## src/rtl/buf_scan_reader_pkg.sv

```systemverilog
// Shared display definitions: scan FSM states, buffer address width and the
// pixel word carried through the output FIFO.
package buf_scan_reader_pkg;

  localparam int unsigned ADDR_W = 20;

  typedef enum logic [1:0] {
    IDLE  = 2'd0,
    SCAN  = 2'd1,
    DRAIN = 2'd2
  } scan_state_t;

  typedef struct packed {
    logic [7:0] r;
    logic [7:0] g;
    logic [7:0] b;
    logic       sof;
    logic       eol;
    logic       eof;
  } pix_word_t;

endpackage

```

## src/rtl/buf_scan_reader_pix_fifo.sv

```systemverilog
// Small synchronous FIFO with occupancy count and a flush that empties it in
// one cycle. The head word reads as zero while the FIFO is empty.
module pix_fifo #(
  parameter int unsigned WIDTH = 27,
  parameter int unsigned DEPTH = 4
) (
  input  logic                     clk,
  input  logic                     reset,
  input  logic                     flush,
  input  logic                     push,
  input  logic [WIDTH-1:0]         push_data,
  input  logic                     pop,
  output logic [WIDTH-1:0]         pop_data,
  output logic                     empty,
  output logic [$clog2(DEPTH):0]   count
);

  localparam int unsigned PTR_W = $clog2(DEPTH);
  localparam logic [PTR_W:0] FULL_COUNT = (PTR_W+1)'(DEPTH);

  logic [WIDTH-1:0] mem [DEPTH];
  logic [PTR_W-1:0] wr_ptr;
  logic [PTR_W-1:0] rd_ptr;
  logic             full;
  logic             do_push;
  logic             do_pop;

  assign empty    = (count == '0);
  assign full     = (count == FULL_COUNT);
  assign do_pop   = pop && !empty;
  assign do_push  = push && (!full || do_pop);
  assign pop_data = empty ? '0 : mem[rd_ptr];

  // Pointer and occupancy tracking; flush discards all stored words.
  always_ff @(posedge clk) begin
    if (reset || flush) begin
      wr_ptr <= '0;
      rd_ptr <= '0;
      count  <= '0;
    end else begin
      if (do_push) wr_ptr <= wr_ptr + 1'b1;
      if (do_pop)  rd_ptr <= rd_ptr + 1'b1;
      case ({do_push, do_pop})
        2'b10:   count <= count + 1'b1;
        2'b01:   count <= count - 1'b1;
        default: count <= count;
      endcase
    end
  end

  // Storage array, written only; contents need no reset.
  always_ff @(posedge clk) begin
    if (do_push && !flush) mem[wr_ptr] <= push_data;
  end

endmodule

```

## src/rtl/buf_scan_reader.sv

```systemverilog
// Frame-buffer scan reader: walks the buffer in raster order, tags each pixel
// with start/end-of-line/end-of-frame flags and streams it through a skid FIFO
// under a valid/ready handshake.
module buf_scan_reader
  import buf_scan_reader_pkg::*;
#(
  parameter int unsigned H_PIXELS   = 100,
  parameter int unsigned V_LINES    = 100,
  parameter int unsigned FIFO_DEPTH = 4
) (
  input  logic              clk,
  input  logic              reset,
  input  logic              start,
  input  logic              abort,
  output logic              busy,
  output logic              done,
  output logic              rd_en,
  output logic [ADDR_W-1:0] rd_addr,
  input  logic [7:0]        rd_r,
  input  logic [7:0]        rd_g,
  input  logic [7:0]        rd_b,
  output logic              pix_valid,
  input  logic              pix_ready,
  output logic [7:0]        pix_r,
  output logic [7:0]        pix_g,
  output logic [7:0]        pix_b,
  output logic              pix_sof,
  output logic              pix_eol,
  output logic              pix_eof
);

  localparam int unsigned FRAME_PIXELS = H_PIXELS * V_LINES;
  localparam int unsigned COL_W        = $clog2(H_PIXELS + 1);
  localparam int unsigned LINE_W       = $clog2(V_LINES + 1);
  localparam int unsigned CNT_W        = $clog2(FIFO_DEPTH) + 1;

  localparam logic [ADDR_W-1:0] LAST_ADDR   = ADDR_W'(FRAME_PIXELS - 1);
  localparam logic [COL_W-1:0]  LAST_COL    = COL_W'(H_PIXELS - 1);
  localparam logic [LINE_W-1:0] LAST_LINE   = LINE_W'(V_LINES - 1);
  localparam logic [CNT_W:0]    DEPTH_LIMIT = (CNT_W+1)'(FIFO_DEPTH);

  scan_state_t state;
  scan_state_t state_next;

  logic [ADDR_W-1:0] addr;
  logic [COL_W-1:0]  col;
  logic [LINE_W-1:0] line;

  logic       issue_sof;
  logic       issue_eol;
  logic       issue_eof;
  logic       inflight;
  logic [2:0] inflight_flags;

  logic [CNT_W-1:0] fifo_count;
  logic [CNT_W:0]   occupancy;
  logic             fifo_empty;
  logic             room;
  logic             xfer;
  logic             eof_xfer;
  pix_word_t        push_word;
  pix_word_t        head_word;

  // Flags are derived from the raster counters at issue time, then carried
  // alongside the read for one cycle until the buffer data arrives.
  assign issue_sof = (addr == '0);
  assign issue_eol = (col == LAST_COL);
  assign issue_eof = issue_eol && (line == LAST_LINE);

  // Words already in the FIFO plus the read still in flight must leave a slot.
  assign occupancy = {1'b0, fifo_count} + {{CNT_W{1'b0}}, inflight};
  assign room      = (occupancy < DEPTH_LIMIT);

  assign pix_valid = !fifo_empty;
  assign xfer      = pix_valid && pix_ready;
  assign eof_xfer  = xfer && head_word.eof;

  assign rd_addr = addr;
  assign pix_r   = head_word.r;
  assign pix_g   = head_word.g;
  assign pix_b   = head_word.b;
  assign pix_sof = head_word.sof;
  assign pix_eol = head_word.eol;
  assign pix_eof = head_word.eof;

  assign push_word = '{r: rd_r, g: rd_g, b: rd_b,
                       sof: inflight_flags[2], eol: inflight_flags[1],
                       eof: inflight_flags[0]};

  pix_fifo #(
    .WIDTH ($bits(pix_word_t)),
    .DEPTH (FIFO_DEPTH)
  ) u_fifo (
    .clk       (clk),
    .reset     (reset),
    .flush     (abort && busy),
    .push      (inflight),
    .push_data (push_word),
    .pop       (xfer),
    .pop_data  (head_word),
    .empty     (fifo_empty),
    .count     (fifo_count)
  );

  // State register.
  always_ff @(posedge clk) begin
    if (reset) state <= IDLE;
    else       state <= state_next;
  end

  // Next-state logic; abort outranks start and frame completion.
  always_comb begin
    state_next = state;
    case (state)
      IDLE:    if (start && !abort) state_next = SCAN;
      SCAN:    if (abort) state_next = IDLE;
               else if (rd_en && (addr == LAST_ADDR)) state_next = DRAIN;
      DRAIN:   if (abort || eof_xfer) state_next = IDLE;
      default: state_next = IDLE;
    endcase
  end

  // FSM outputs: busy flag and flow-controlled read enable.
  always_comb begin
    busy  = (state != IDLE);
    rd_en = (state == SCAN) && !abort && room;
  end

  // Raster address, column and line counters; cleared whenever the scan ends.
  always_ff @(posedge clk) begin
    if (reset || state_next == IDLE) begin
      addr <= '0;
      col  <= '0;
      line <= '0;
    end else if (rd_en) begin
      addr <= addr + 1'b1;
      if (col == LAST_COL) begin
        col  <= '0;
        line <= line + 1'b1;
      end else begin
        col <= col + 1'b1;
      end
    end
  end

  // In-flight read tracking and the done strobe.
  always_ff @(posedge clk) begin
    if (reset) begin
      inflight       <= 1'b0;
      inflight_flags <= '0;
      done           <= 1'b0;
    end else begin
      inflight       <= rd_en;
      inflight_flags <= rd_en ? {issue_sof, issue_eol, issue_eof} : 3'b000;
      done           <= (state == DRAIN) && eof_xfer && !abort;
    end
  end

endmodule

```

## config.mk

```make
export PLATFORM = asap7
export DESIGN_NAME = buf_scan_reader
export DESIGN_NICKNAME = d
export VERILOG_FILES = /design/src/rtl/buf_scan_reader_pkg.sv /design/src/rtl/buf_scan_reader_pix_fifo.sv /design/src/rtl/buf_scan_reader.sv
export SDC_FILE = /design/constraint.sdc
export NUM_CORES = 1
export LEC_CHECK = 0
export ABC_AREA = 0
export BUFFER_PORTS_ARGS = -buffer_cell BUFx2_ASAP7_75t_R
export CAP_MARGIN = 20
export CORE_MARGIN = 1
export CORE_UTILIZATION = 28
export CORNER = BC
export DETAILED_ROUTE_END_ITERATION = 7
export GPL_ROUTABILITY_DRIVEN = 0
export PLACE_DENSITY_LB_ADDON = 0.1
export REMOVE_ABC_BUFFERS = 1
export SLEW_MARGIN = 20
export SYNTH_ARGS = -nofsm -noshare
export SYNTH_HDL_FRONTEND = slang
export SYNTH_SLANG_ARGS = --single-unit
```

## constraint.sdc

```tcl
# times in ps, capacitances in fF
create_clock -name clk -period 370 [get_ports clk]
set_input_delay 0 -clock clk [delete_from_list [all_inputs] [get_ports clk]]
set_output_delay 0 -clock clk [all_outputs]
set_load 1 [all_outputs]
```

==> results.yml, run 1 <==
worst_setup_path:
  r2r_end: "col[6]$_SDFFE_PP0P_"
  crit_type: "register to output port"
  end_kind: "output port"
  crit_fanout: 62
  arrival_ps: 308
  start_kind: "register"
  cp.required_ps: 370
  r2r_cells: 6
  rrSetupSlack_ps: 81
  reg2reg_from: "inflight$_SDFF_PP0_"
timing:
  rsz0062_at_grt: "no"
  max_slew.worst_pin.slew_ps: 164
  setup_ws_ps: 62.1
  fin_skew_ps: 3.59
  relSlewSlack_pct: 48.8
  finalCriticalPeriod_ps: 308
  finalHoldViolations: 0
  fmax_ghz: 3.25
  report.final.setup_viol: 0
  drv_slew: 0
  fin_crit_sh_pct: 83.2
cts:
  insertion_delay_ps: 64
  clkTransAtPathRegs_ps: 13
  cts_buffers: 17
  cts_sinks: 158
  cts_tree: "built"
  clk_path_buf_depth: 2
  cts_max_level: 4
  cts_resized: 0
  postCtsSetupBuffers: 0
  clock-root-buffer: "BUFx4"
detailed_routing:
  ant_nets: 0
  viasPerCell: 6.21
  drt_iter0_markers: 170
  drc: 0
  dr.pass1.iters: 3
  routedWlPerCell_um: 1.86
  num_vias: 7489
  wirelength_mm: 2.24
cells_and_area:
  layout_commonest_cell: "BUFx2"
  drive_gt1_share_pct: 43.5
  syn2layout_area_growth_pct: 23.1
  nets: 1077
  num-fill-cells: 1916
  design_area_um2: 132
  final_cell_mix: "243 x BUFx2, 157 x DFFHQNx1, 103 x NOR2x1, 97 x AO21x1, 94 x INVx1"
  diodes: 0
  final_core_util_pct: 34.8
  final_cells: 1205
global_route:
  grt_usage_pct: 6.04
  grt_pass1_vias: 7127
  grt_pass1_wl_mm: 3.55
  grt_overflow_total: 0
  grt_max_degree: 63
floorplan:
  fp.coreArea_um2: 379
  dieArea_um2: 464
  die_h_um: 21.6
  fp.dieW_um: 21.6
  start_util_pct: 28.2
  row_count: 72
  io_pins: 80
synth:
  synth_fa_ha_area_share_pct: 0
  netlist_instances: 834
  synthXorXnorAreaFrac_pct: 3.90
  ys_types: 26
  synth_comb_area_leader: "compound AO/OA/AOI/OAI gates"
  synthSimpleGateAreaFrac_pct: 21.5
  syn_area_per_cell_um2: 0.128
  synth-compound-area-share_pct: 23.2
  synth-seq-cells: 158
  ys_seq_area_share_pct: 43.0
  syn_area_um2: 107
  ys_warn_count: 1
power_and_ir_drop:
  max-vdd-ir-drop_mv: 3.62
  p_leak_nw: 87.7
  finalPower_mw: 1.71
  pwr_density_cell_nw_per_um2: 13000
place:
  dp.cells: 1012
  placedInstanceArea_um2: 114
  dp_slack_ps: 80.7
  portBuffers: 79
  post-dp-hpwl_mm: 1.38
worst_hold_path:
  hold_path.class: "input pin to register"
  holdPathEnd: "inflight$_SDFF_PP0_"
  worstHoldStart: "reset"
  worstHoldPathCells: 6
run:
  cap_violations: 0
status:
  status: "finished clean"
[metal layers]
metal / global-route usage [%] / routed length (um) / up-vias
M1: - / - / 3208
M2: 14.3 / 1040 / 4004
M3: 11.6 / 1030 / 213
M4: 2.13 / 119 / 64
M5: 1.53 / 48 / 0
M6: 0 / 0 / 0
M7: 0 / 0 / -
[report_power, final]
| part | total, mW | internal, mW | switching (mW) |
|---|---|---|---|
| combinational | 0.235 | 0.156 | 0.0791 |
| clock | 0.717 | 0.452 | 0.264 |
| sequential | 0.758 | 0.720 | 0.0378 |
| total | 1.71 | 1.33 | 0.381 |
[layout make-up]
type | instances | area, um2 | share of cell area (%)
Clock buffer | 28 | 5.92 | 4.49
Clock inverter | 4 | 0.321 | 0.244
Inverter | 94 | 4.11 | 3.12
Multi-Input combinational cell | 523 | 52.1 | 39.6
Sequential cell | 158 | 46.1 | 35.0
Tap cell | 144 | 4.20 | 3.19
Timing Repair Buffer | 254 | 19.0 | 14.4
[worst max-delay path by stage]
| stage | start | end | cells past startpoint |
|---|---|---|---|
| finish | register | pix_g[0] | 4 |
| global route | register | pix_g[0] | 4 |
| floorplan | register | col[1]$_SDFFE_PP0P_ | 4 |
| global placement | inflight$_SDFF_PP0_ | rd_addr[18]$_SDFFE_PP0P_ | 6 |
| CTS | register | pix_g[2] | 4 |
| detailed placement | inflight$_SDFF_PP0_ | rd_addr[18]$_SDFFE_PP0P_ | 6 |
[per-stage QoR]
stage	hold slack (ps)	setup TNS (ps)
2_1_floorplan	-3.60	-3180
3_3_place_gp	19.6	0
3_5_place_dp	19.8	0
4_1_cts	1.16	0
5_1_grt	1.91	0
6_report	4.67	0
[synth_stat cells]
cell type	n	area [um2]
AND2x2	8	0.700
AND3x1	7	0.612
AND4x1	15	1.53
AO21x1	97	8.49
AO32x1	1	0.117
AOI21x1	2	0.233
BUFx2	50	3.65
BUFx3	3	0.262
BUFx6f	6	0.875
DFFHQNx1	158	46.1
INVx1	94	4.11
NAND2x1	75	6.56
NAND3x1	2	0.321
NOR2x1	103	9.01
NOR3x2	1	0.292
OA211x2	67	7.81
OA21x2	64	6.53
OAI21x1	13	1.52
OAI22x1	1	0.146
OR2x2	4	0.350
OR3x1	16	1.40
OR4x1	12	1.22
OR4x2	1	0.117
OR5x1	8	0.933
XNOR2x2	21	3.37
XOR2x2	5	0.802
[critical path, cell delays in order (launching register included)]
cell and delay (ps):
DFFHQNx2 72, BUFx3 56, OA211x2 49, OA21x2 19, BUFx2 14
[sequential cells by signal (all words and copies together), names as in the netlist, named ones only]
name and count:
line 7, u_fifo.mem 108, u_fifo.rd_ptr 2, inflight_flags 3, u_fifo.count 3, u_fifo.wr_ptr 2
col 7, state 2, rd_addr 20, inflight 1, done 1
[kinds of logic (layout without fill, tap and decap cells)]
group | after synthesis | count (layout)
XOR/XNOR | 26 | 26
flip-flops | 158 | 158
AO/OA/AOI/OAI | 245 | 245
AND/OR/NAND/NOR | 252 | 252
buffers and inverters | 153 | 380
[what timing repair did]
action                                  CTS  global route
hold buffers                            161             0
endpoints found under the setup margin    0             0
endpoints found under the hold margin   126             0
(Power assumes the default switching activity.)
==> inputs of run 2 (changes only) <==
Settings changed: ABC_AREA 0 to 1.
Clock period 370 ps to 260 ps, I/O delays scaled along.
==> run 2 against run 1 <==
Critical path depth increased by 1. Final cell count increased by 3.0%. Synthesized cell count increased by 1.9%. Critical path type unchanged. Sequential cell count unchanged. Largest cell class unchanged.
==> results.yml, run 2 <==
synth:
  ys_types: 28
  async_reset_ff_share_pct: 0
  ys_seq_area_share_pct: 41.2
  syn_area_per_cell_um2: 0.131
  yosys-top-cells-area: "DFFHQNx1 41%, NAND2x1 12%, OA21x2 11%, AO21x1 8.8%, NOR2x1 4.3%"
  synth_top_area_share_pct: 41.2
  netlist_instances: 850
  synth-seq-cells: 158
  synth_ff_type: "DFFHQNx1"
  syn_area_um2: 112
  yosys-top-cells-count: "158 x DFFHQNx1, 149 x NAND2x1, 116 x OA21x2"
  yosysMostFrequentCell: "DFFHQNx1"
  synth_top_area_cell: "DFFHQNx1"
  ys_warn_count: 1
detailed_routing:
  routedWlPerCell_um: 1.94
  ant_nets: 0
  drc: 0
  wirelength_mm: 2.41
  dr.pass1.iters: 3
  viasPerCell: 6.26
  drt_iter0_markers: 87
  num_vias: 7774
cells_and_area:
  final_core_util_pct: 35.2
  final_cell_mix: "237 x BUFx2, 157 x DFFHQNx1, 148 x NAND2x1, 116 x OA21x2, 113 x AO21x1"
  layout_commonest_cell: "BUFx2"
  drive_gt1_share_pct: 43.7
  largest_reg_flops: 108
  top_register: "u_fifo.mem"
  num-fill-cells: 1949
  nets: 1112
  design_area_um2: 138
  syn2layout_area_growth_pct: 23.7
  diodes: 0
floorplan:
  die_h_um: 22.0
  row_count: 73
  fp.coreArea_um2: 393
  fp.dieW_um: 22.0
  start_util_pct: 28.4
  dieArea_um2: 483
  io_pins: 80
worst_setup_path:
  crit_fanout: 27
  r2r_end: "u_fifo.mem[0][18]$_DFFE_PP_"
  r2r_cells: 9
  slowest_stage: "DFFHQNx2"
  cp_cell_sequence: "NAND2x2 -> NOR2x2 -> BUFx4 -> AOI21x1 -> BUFx2"
  worst_path_largest_cell_delay_ps: 53
  end_kind: "output port"
  reg2reg_from: "state[0]$_SDFF_PP0_"
  crit_type: "register to output port"
  arrival_ps: 249
  crit_end: "pix_b[3]"
  crit_start: "u_fifo.count[0]$_SDFFE_PP0P_"
  rrSetupSlack_ps: 27
  start_kind: "register"
  cp.required_ps: 260
power_and_ir_drop:
  max-vdd-ir-drop_mv: 8.47
  p_leak_nw: 91.1
  finalPower_mw: 2.96
  pwr_density_cell_nw_per_um2: 21400
place:
  post-dp-hpwl_mm: 1.57
  portBuffers: 79
  placedInstanceArea_um2: 121
timing:
  finalHoldViolations: 0
  finalCriticalPeriod_ps: 249
  max_slew.worst_pin.slew_ps: 103
  setup-tns-final_ps: 0
  fin_crit_sh_pct: 95.7
  drv_slew: 0
  fmax_ghz: 4.02
  fin_skew_ps: 4.36
  report.final.setup_viol: 0
  rsz0062_at_grt: "no"
  timing.hold.ws_ps: 3.21
  relSlewSlack_pct: 68.0
global_route:
  grt_max_degree: 43
  grt_pass1_wl_mm: 3.83
  grt_overflow_total: 0
  grt_pass1_vias: 7578
  grt_usage_pct: 6.29
run:
  cap_violations: 0
cts:
  clk_path_buf_depth: 2
  clkTransAtPathRegs_ps: 13
  cts_sinks: 158
  cts_buffers: 17
  insertion_delay_ps: 64
  cts_tree: "built"
  cts_max_level: 4
  clock-root-buffer: "BUFx4"
status:
  status: "finished clean"
worst_hold_path:
  hold_path.class: "input pin to register"
  worstHoldPathCells: 6
[run 2: changes by cell type in the layout (fill, tap and decap cells not counted), sizes merged, moves of 28 or more]
| cell | delta |
|---|---|
| OA21 | +52 |
| NAND2 | +78 |
| NOR2 | -28 |
| INV | -32 |
| AOI21 | +33 |
| OA211 | -67 |
[run 2: timing repair]
| action | CTS | global route |
|---|---|---|
| setup endpoints to repair | 19 | 22 |
| resized for setup | 1 | 2 |
| hold buffers | 156 | 0 |
| endpoints found under the hold margin | 138 | 0 |
| pin swaps | 0 | 0 |
| setup buffers | 0 | 1 |
[run 2: cell type report]
| class | instances | area (um2) | area share [%] |
|---|---|---|---|
| sequential | 158 | 46.1 | 33.4 |
| tap | 146 | 4.26 | 3.08 |
| inverter | 63 | 2.86 | 2.07 |
| timing repair buffer | 261 | 19.9 | 14.4 |
| multi-input combinational | 582 | 58.9 | 42.6 |
| clock inverter | 3 | 0.306 | 0.222 |
| clock buffer | 28 | 5.88 | 4.25 |
[run 2: how the worst min path moves through the flow]
stage	slack (ps)	end	start
after global routing	0.3	u_fifo.mem[3][11]$_DFFE_PP_	rd_g[0]
final	3	u_fifo.mem[3][11]$_DFFE_PP_	rd_g[0]
after CTS	0.08	u_fifo.mem[1][25]$_DFFE_PP_	rd_r[6]
after detailed placement	21	u_fifo.mem[2][20]$_DFFE_PP_	rd_r[1]
after floorplan	-4	inflight$_SDFF_PP0_	reset
after global placement	21	u_fifo.mem[1][12]$_DFFE_PP_	rd_g[1]
[run 2: routing by layer]
metal  wire length (um)  vias up  GRT usage [%]
M5                   44        0           1.38
M6                    0        0              0
M3                 1160      194           12.6
M7                    0        -              0
M1                    -     3245              -
M4                  115       54           2.10
M2                 1090     4281           14.4
[run 2: per-stage QoR]
stage               setup slack (ps)  cells
finish                          11.2   1241
global route                   0.293   1241
CTS                            0.149   1240
detailed placement              31.7   1053
global placement                34.9   1053
floorplan                       -137    803
[run 2: critical path, delay by kind of cell (launching register included)]
kind                   cells  cell delay, ps
buffers and inverters      2              55
flip-flops                 1              53
AO/OA/AOI/OAI              1              24
AND/OR/NAND/NOR            2              31
[run 2: power by group]
group	leakage [nW]	internal, mW	total (mW)	switching (mW)
Clock	5.85	0.640	1.01	0.373
Combinational	63.1	0.427	0.817	0.389
Sequential	22.1	1.06	1.13	0.0631
Total	91.1	2.13	2.96	0.826
[run 2: logic make-up after synthesis]
kind of cell / synth area share, %
compound gates: 24.0
xor+xnor: 2.58
buf+inv: 6.08
flops: 41.2
simple gates: 26.1
==> inputs of run 3 (changes only) <==
Settings changed: ABC_AREA 1 to default, GPL_ROUTABILITY_DRIVEN 0 to default.
==> run 3 against run 2 <==
Register-to-register slack lost 15 ps. Power shrank 18%. Global-route usage shrank 0.18 points. Cell area shrank 3.7%. Largest power group unchanged.
==> results.yml, run 3 (same netlist as run 1, synthesis figures left out) <==
status:
  status: "finished clean"
worst_setup_path:
  arrival_ps: 308
  crit_type: "register to register"
  cp.required_ps: 319
  r2r_cells: 7
  end_kind: "register"
  crit_fanout: 35
  reg2reg_from: "rd_addr[2]$_SDFFE_PP0P_"
  crit_start: "rd_addr[2]$_SDFFE_PP0P_"
  start_kind: "register"
cts:
  cts_buffers: 17
  clock-root-buffer: "BUFx4"
  clk_path_buf_depth: 2
  cts_max_level: 4
  clkTransAtPathRegs_ps: 13
  cts_sinks: 158
  insertion_delay_ps: 64
  postCtsSetupBuffers: 0
  cts_tree: "built"
cells_and_area:
  syn2layout_area_growth_pct: 24.4
  diodes: 0
  top_register: "u_fifo.mem"
  num-fill-cells: 1910
  largest_reg_flops: 108
  final_cell_mix: "237 x BUFx2, 157 x DFFHQNx1, 103 x NOR2x1, 97 x AO21x1, 94 x INVx1"
  drive_gt1_share_pct: 44.1
  nets: 1088
  layout_commonest_cell: "BUFx2"
timing:
  finalCriticalPeriod_ps: 248
  fmax_ghz: 4.03
  fin_skew_ps: 4.07
  fin_crit_sh_pct: 95.5
  rsz0062_at_grt: "no"
  relSlewSlack_pct: 66.0
  setup-tns-final_ps: 0
  drv_slew: 0
  report.final.setup_viol: 0
  setup_ws_ps: 11.7
  max_slew.worst_pin.slew_ps: 109
  finalHoldViolations: 0
floorplan:
  fp.dieW_um: 21.6
  dieArea_um2: 464
  start_util_pct: 28.2
  die_h_um: 21.6
  fp.coreArea_um2: 379
  row_count: 72
  io_pins: 80
global_route:
  grt_usage_pct: 6.11
  grt_pass1_wl_mm: 3.61
  grt_overflow_total: 0
  grt_pass1_vias: 7541
  grt_max_degree: 73
detailed_routing:
  num_vias: 7576
  routedWlPerCell_um: 1.86
  wl_m3_mm: 1.05
  wirelength_mm: 2.26
  drc: 0
  drt_iter0_markers: 143
  wl_m4_um: 117
  wl_m2_mm: 1.04
  dr.pass1.iters: 3
  top_layer_used: "M5"
  viasPerCell: 6.23
  ant_nets: 0
power_and_ir_drop:
  finalPower_mw: 2.43
  max-vdd-ir-drop_mv: 4.70
  p_leak_nw: 90.5
  pwr_density_cell_nw_per_um2: 18300
place:
  dp_slack_ps: 20.1
  place_congestion: 0.520
  post-dp-hpwl_mm: 1.38
  portBuffers: 79
run:
  cap_violations: 0
worst_hold_path:
  worstHoldPathCells: 6
  hold_path.class: "input pin to register"
  worstHoldStart: "rd_g[2]"
## run 3: cell types whose count changed in the layout (fill, tap and decap cells not counted), moves of 9 or more
cell | before | now
OA211x2 | 0 | 67
OA21x2 | 116 | 64
OR4x1 | 1 | 12
AO21x1 | 113 | 97
NOR3x1 | 9 | 0
INVx1 | 57 | 94
XOR2x2 | 17 | 5
NOR2x2 | 20 | 0
AOI21x1 | 35 | 2
NOR2x1 | 55 | 103
NAND2x1 | 148 | 75
XNOR2x2 | 1 | 21
AND3x1 | 20 | 7
OR3x1 | 0 | 16
## run 3: layout make-up
class | instances | area, um2 | area share, %
Inverter | 94 | 4.11 | 3.09
Tap cell | 144 | 4.20 | 3.15
Timing Repair Buffer | 265 | 20.4 | 15.3
Multi-Input combinational cell | 523 | 52.1 | 39.1
Clock inverter | 3 | 0.262 | 0.197
Clock buffer | 29 | 5.99 | 4.50
Sequential cell | 158 | 46.1 | 34.6
## run 3: critical path: stages (launching register included)
cell,delay [ps]
DFFHQNx1,45
OR4x1,31
OR4x2,40
OR4x1,34
AO32x1,25
BUFx2,14
BUFx6f,21
OA211x2,27
## run 3: power breakdown
part / internal [mW] / total [mW] / switching [mW]
sequential: 1.03 / 1.08 / 0.0528
combinational: 0.222 / 0.337 / 0.115
clock: 0.647 / 1.02 / 0.372
## run 3: per-stage QoR
stage | util [%] | hold WS [ps] | instance area [um2] | std cells
after floorplan | - | -3.60 | 102 | 775
after global placement | 30.4 | 19.8 | 115 | 1026
after detailed placement | 30.4 | 19.6 | 115 | 1026
after CTS | 35.1 | 0.0671 | 133 | 1216
after global routing | 35.1 | 1.01 | 133 | 1216
final | 35.1 | 3.16 | 133 | 1216
## run 3: worst paths after layout
kind,to,slack (ps)
worst min-delay path,u_fifo.mem[2][13]$_DFFE_PP_,3
worst max register to register,rd_addr[18]$_SDFFE_PP0P_,12
worst max-delay path,rd_addr[18]$_SDFFE_PP0P_,12
worst min register to register,done$_SDFF_PP0_,46
## run 3: what timing repair did
item,4_1_cts,5_1_grt
hold endpoints to repair,147,0
gates resized for setup,0,2
setup endpoints to repair,0,9
hold buffers,158,0
## run 3: layer usage
metal / vias up / GRT usage [%]
M7: - / 0
M6: 0 / 0
M5: 0 / 1.50
M4: 49 / 2.07
M3: 194 / 12.0
M2: 4103 / 14.2
M1: 3230 / -
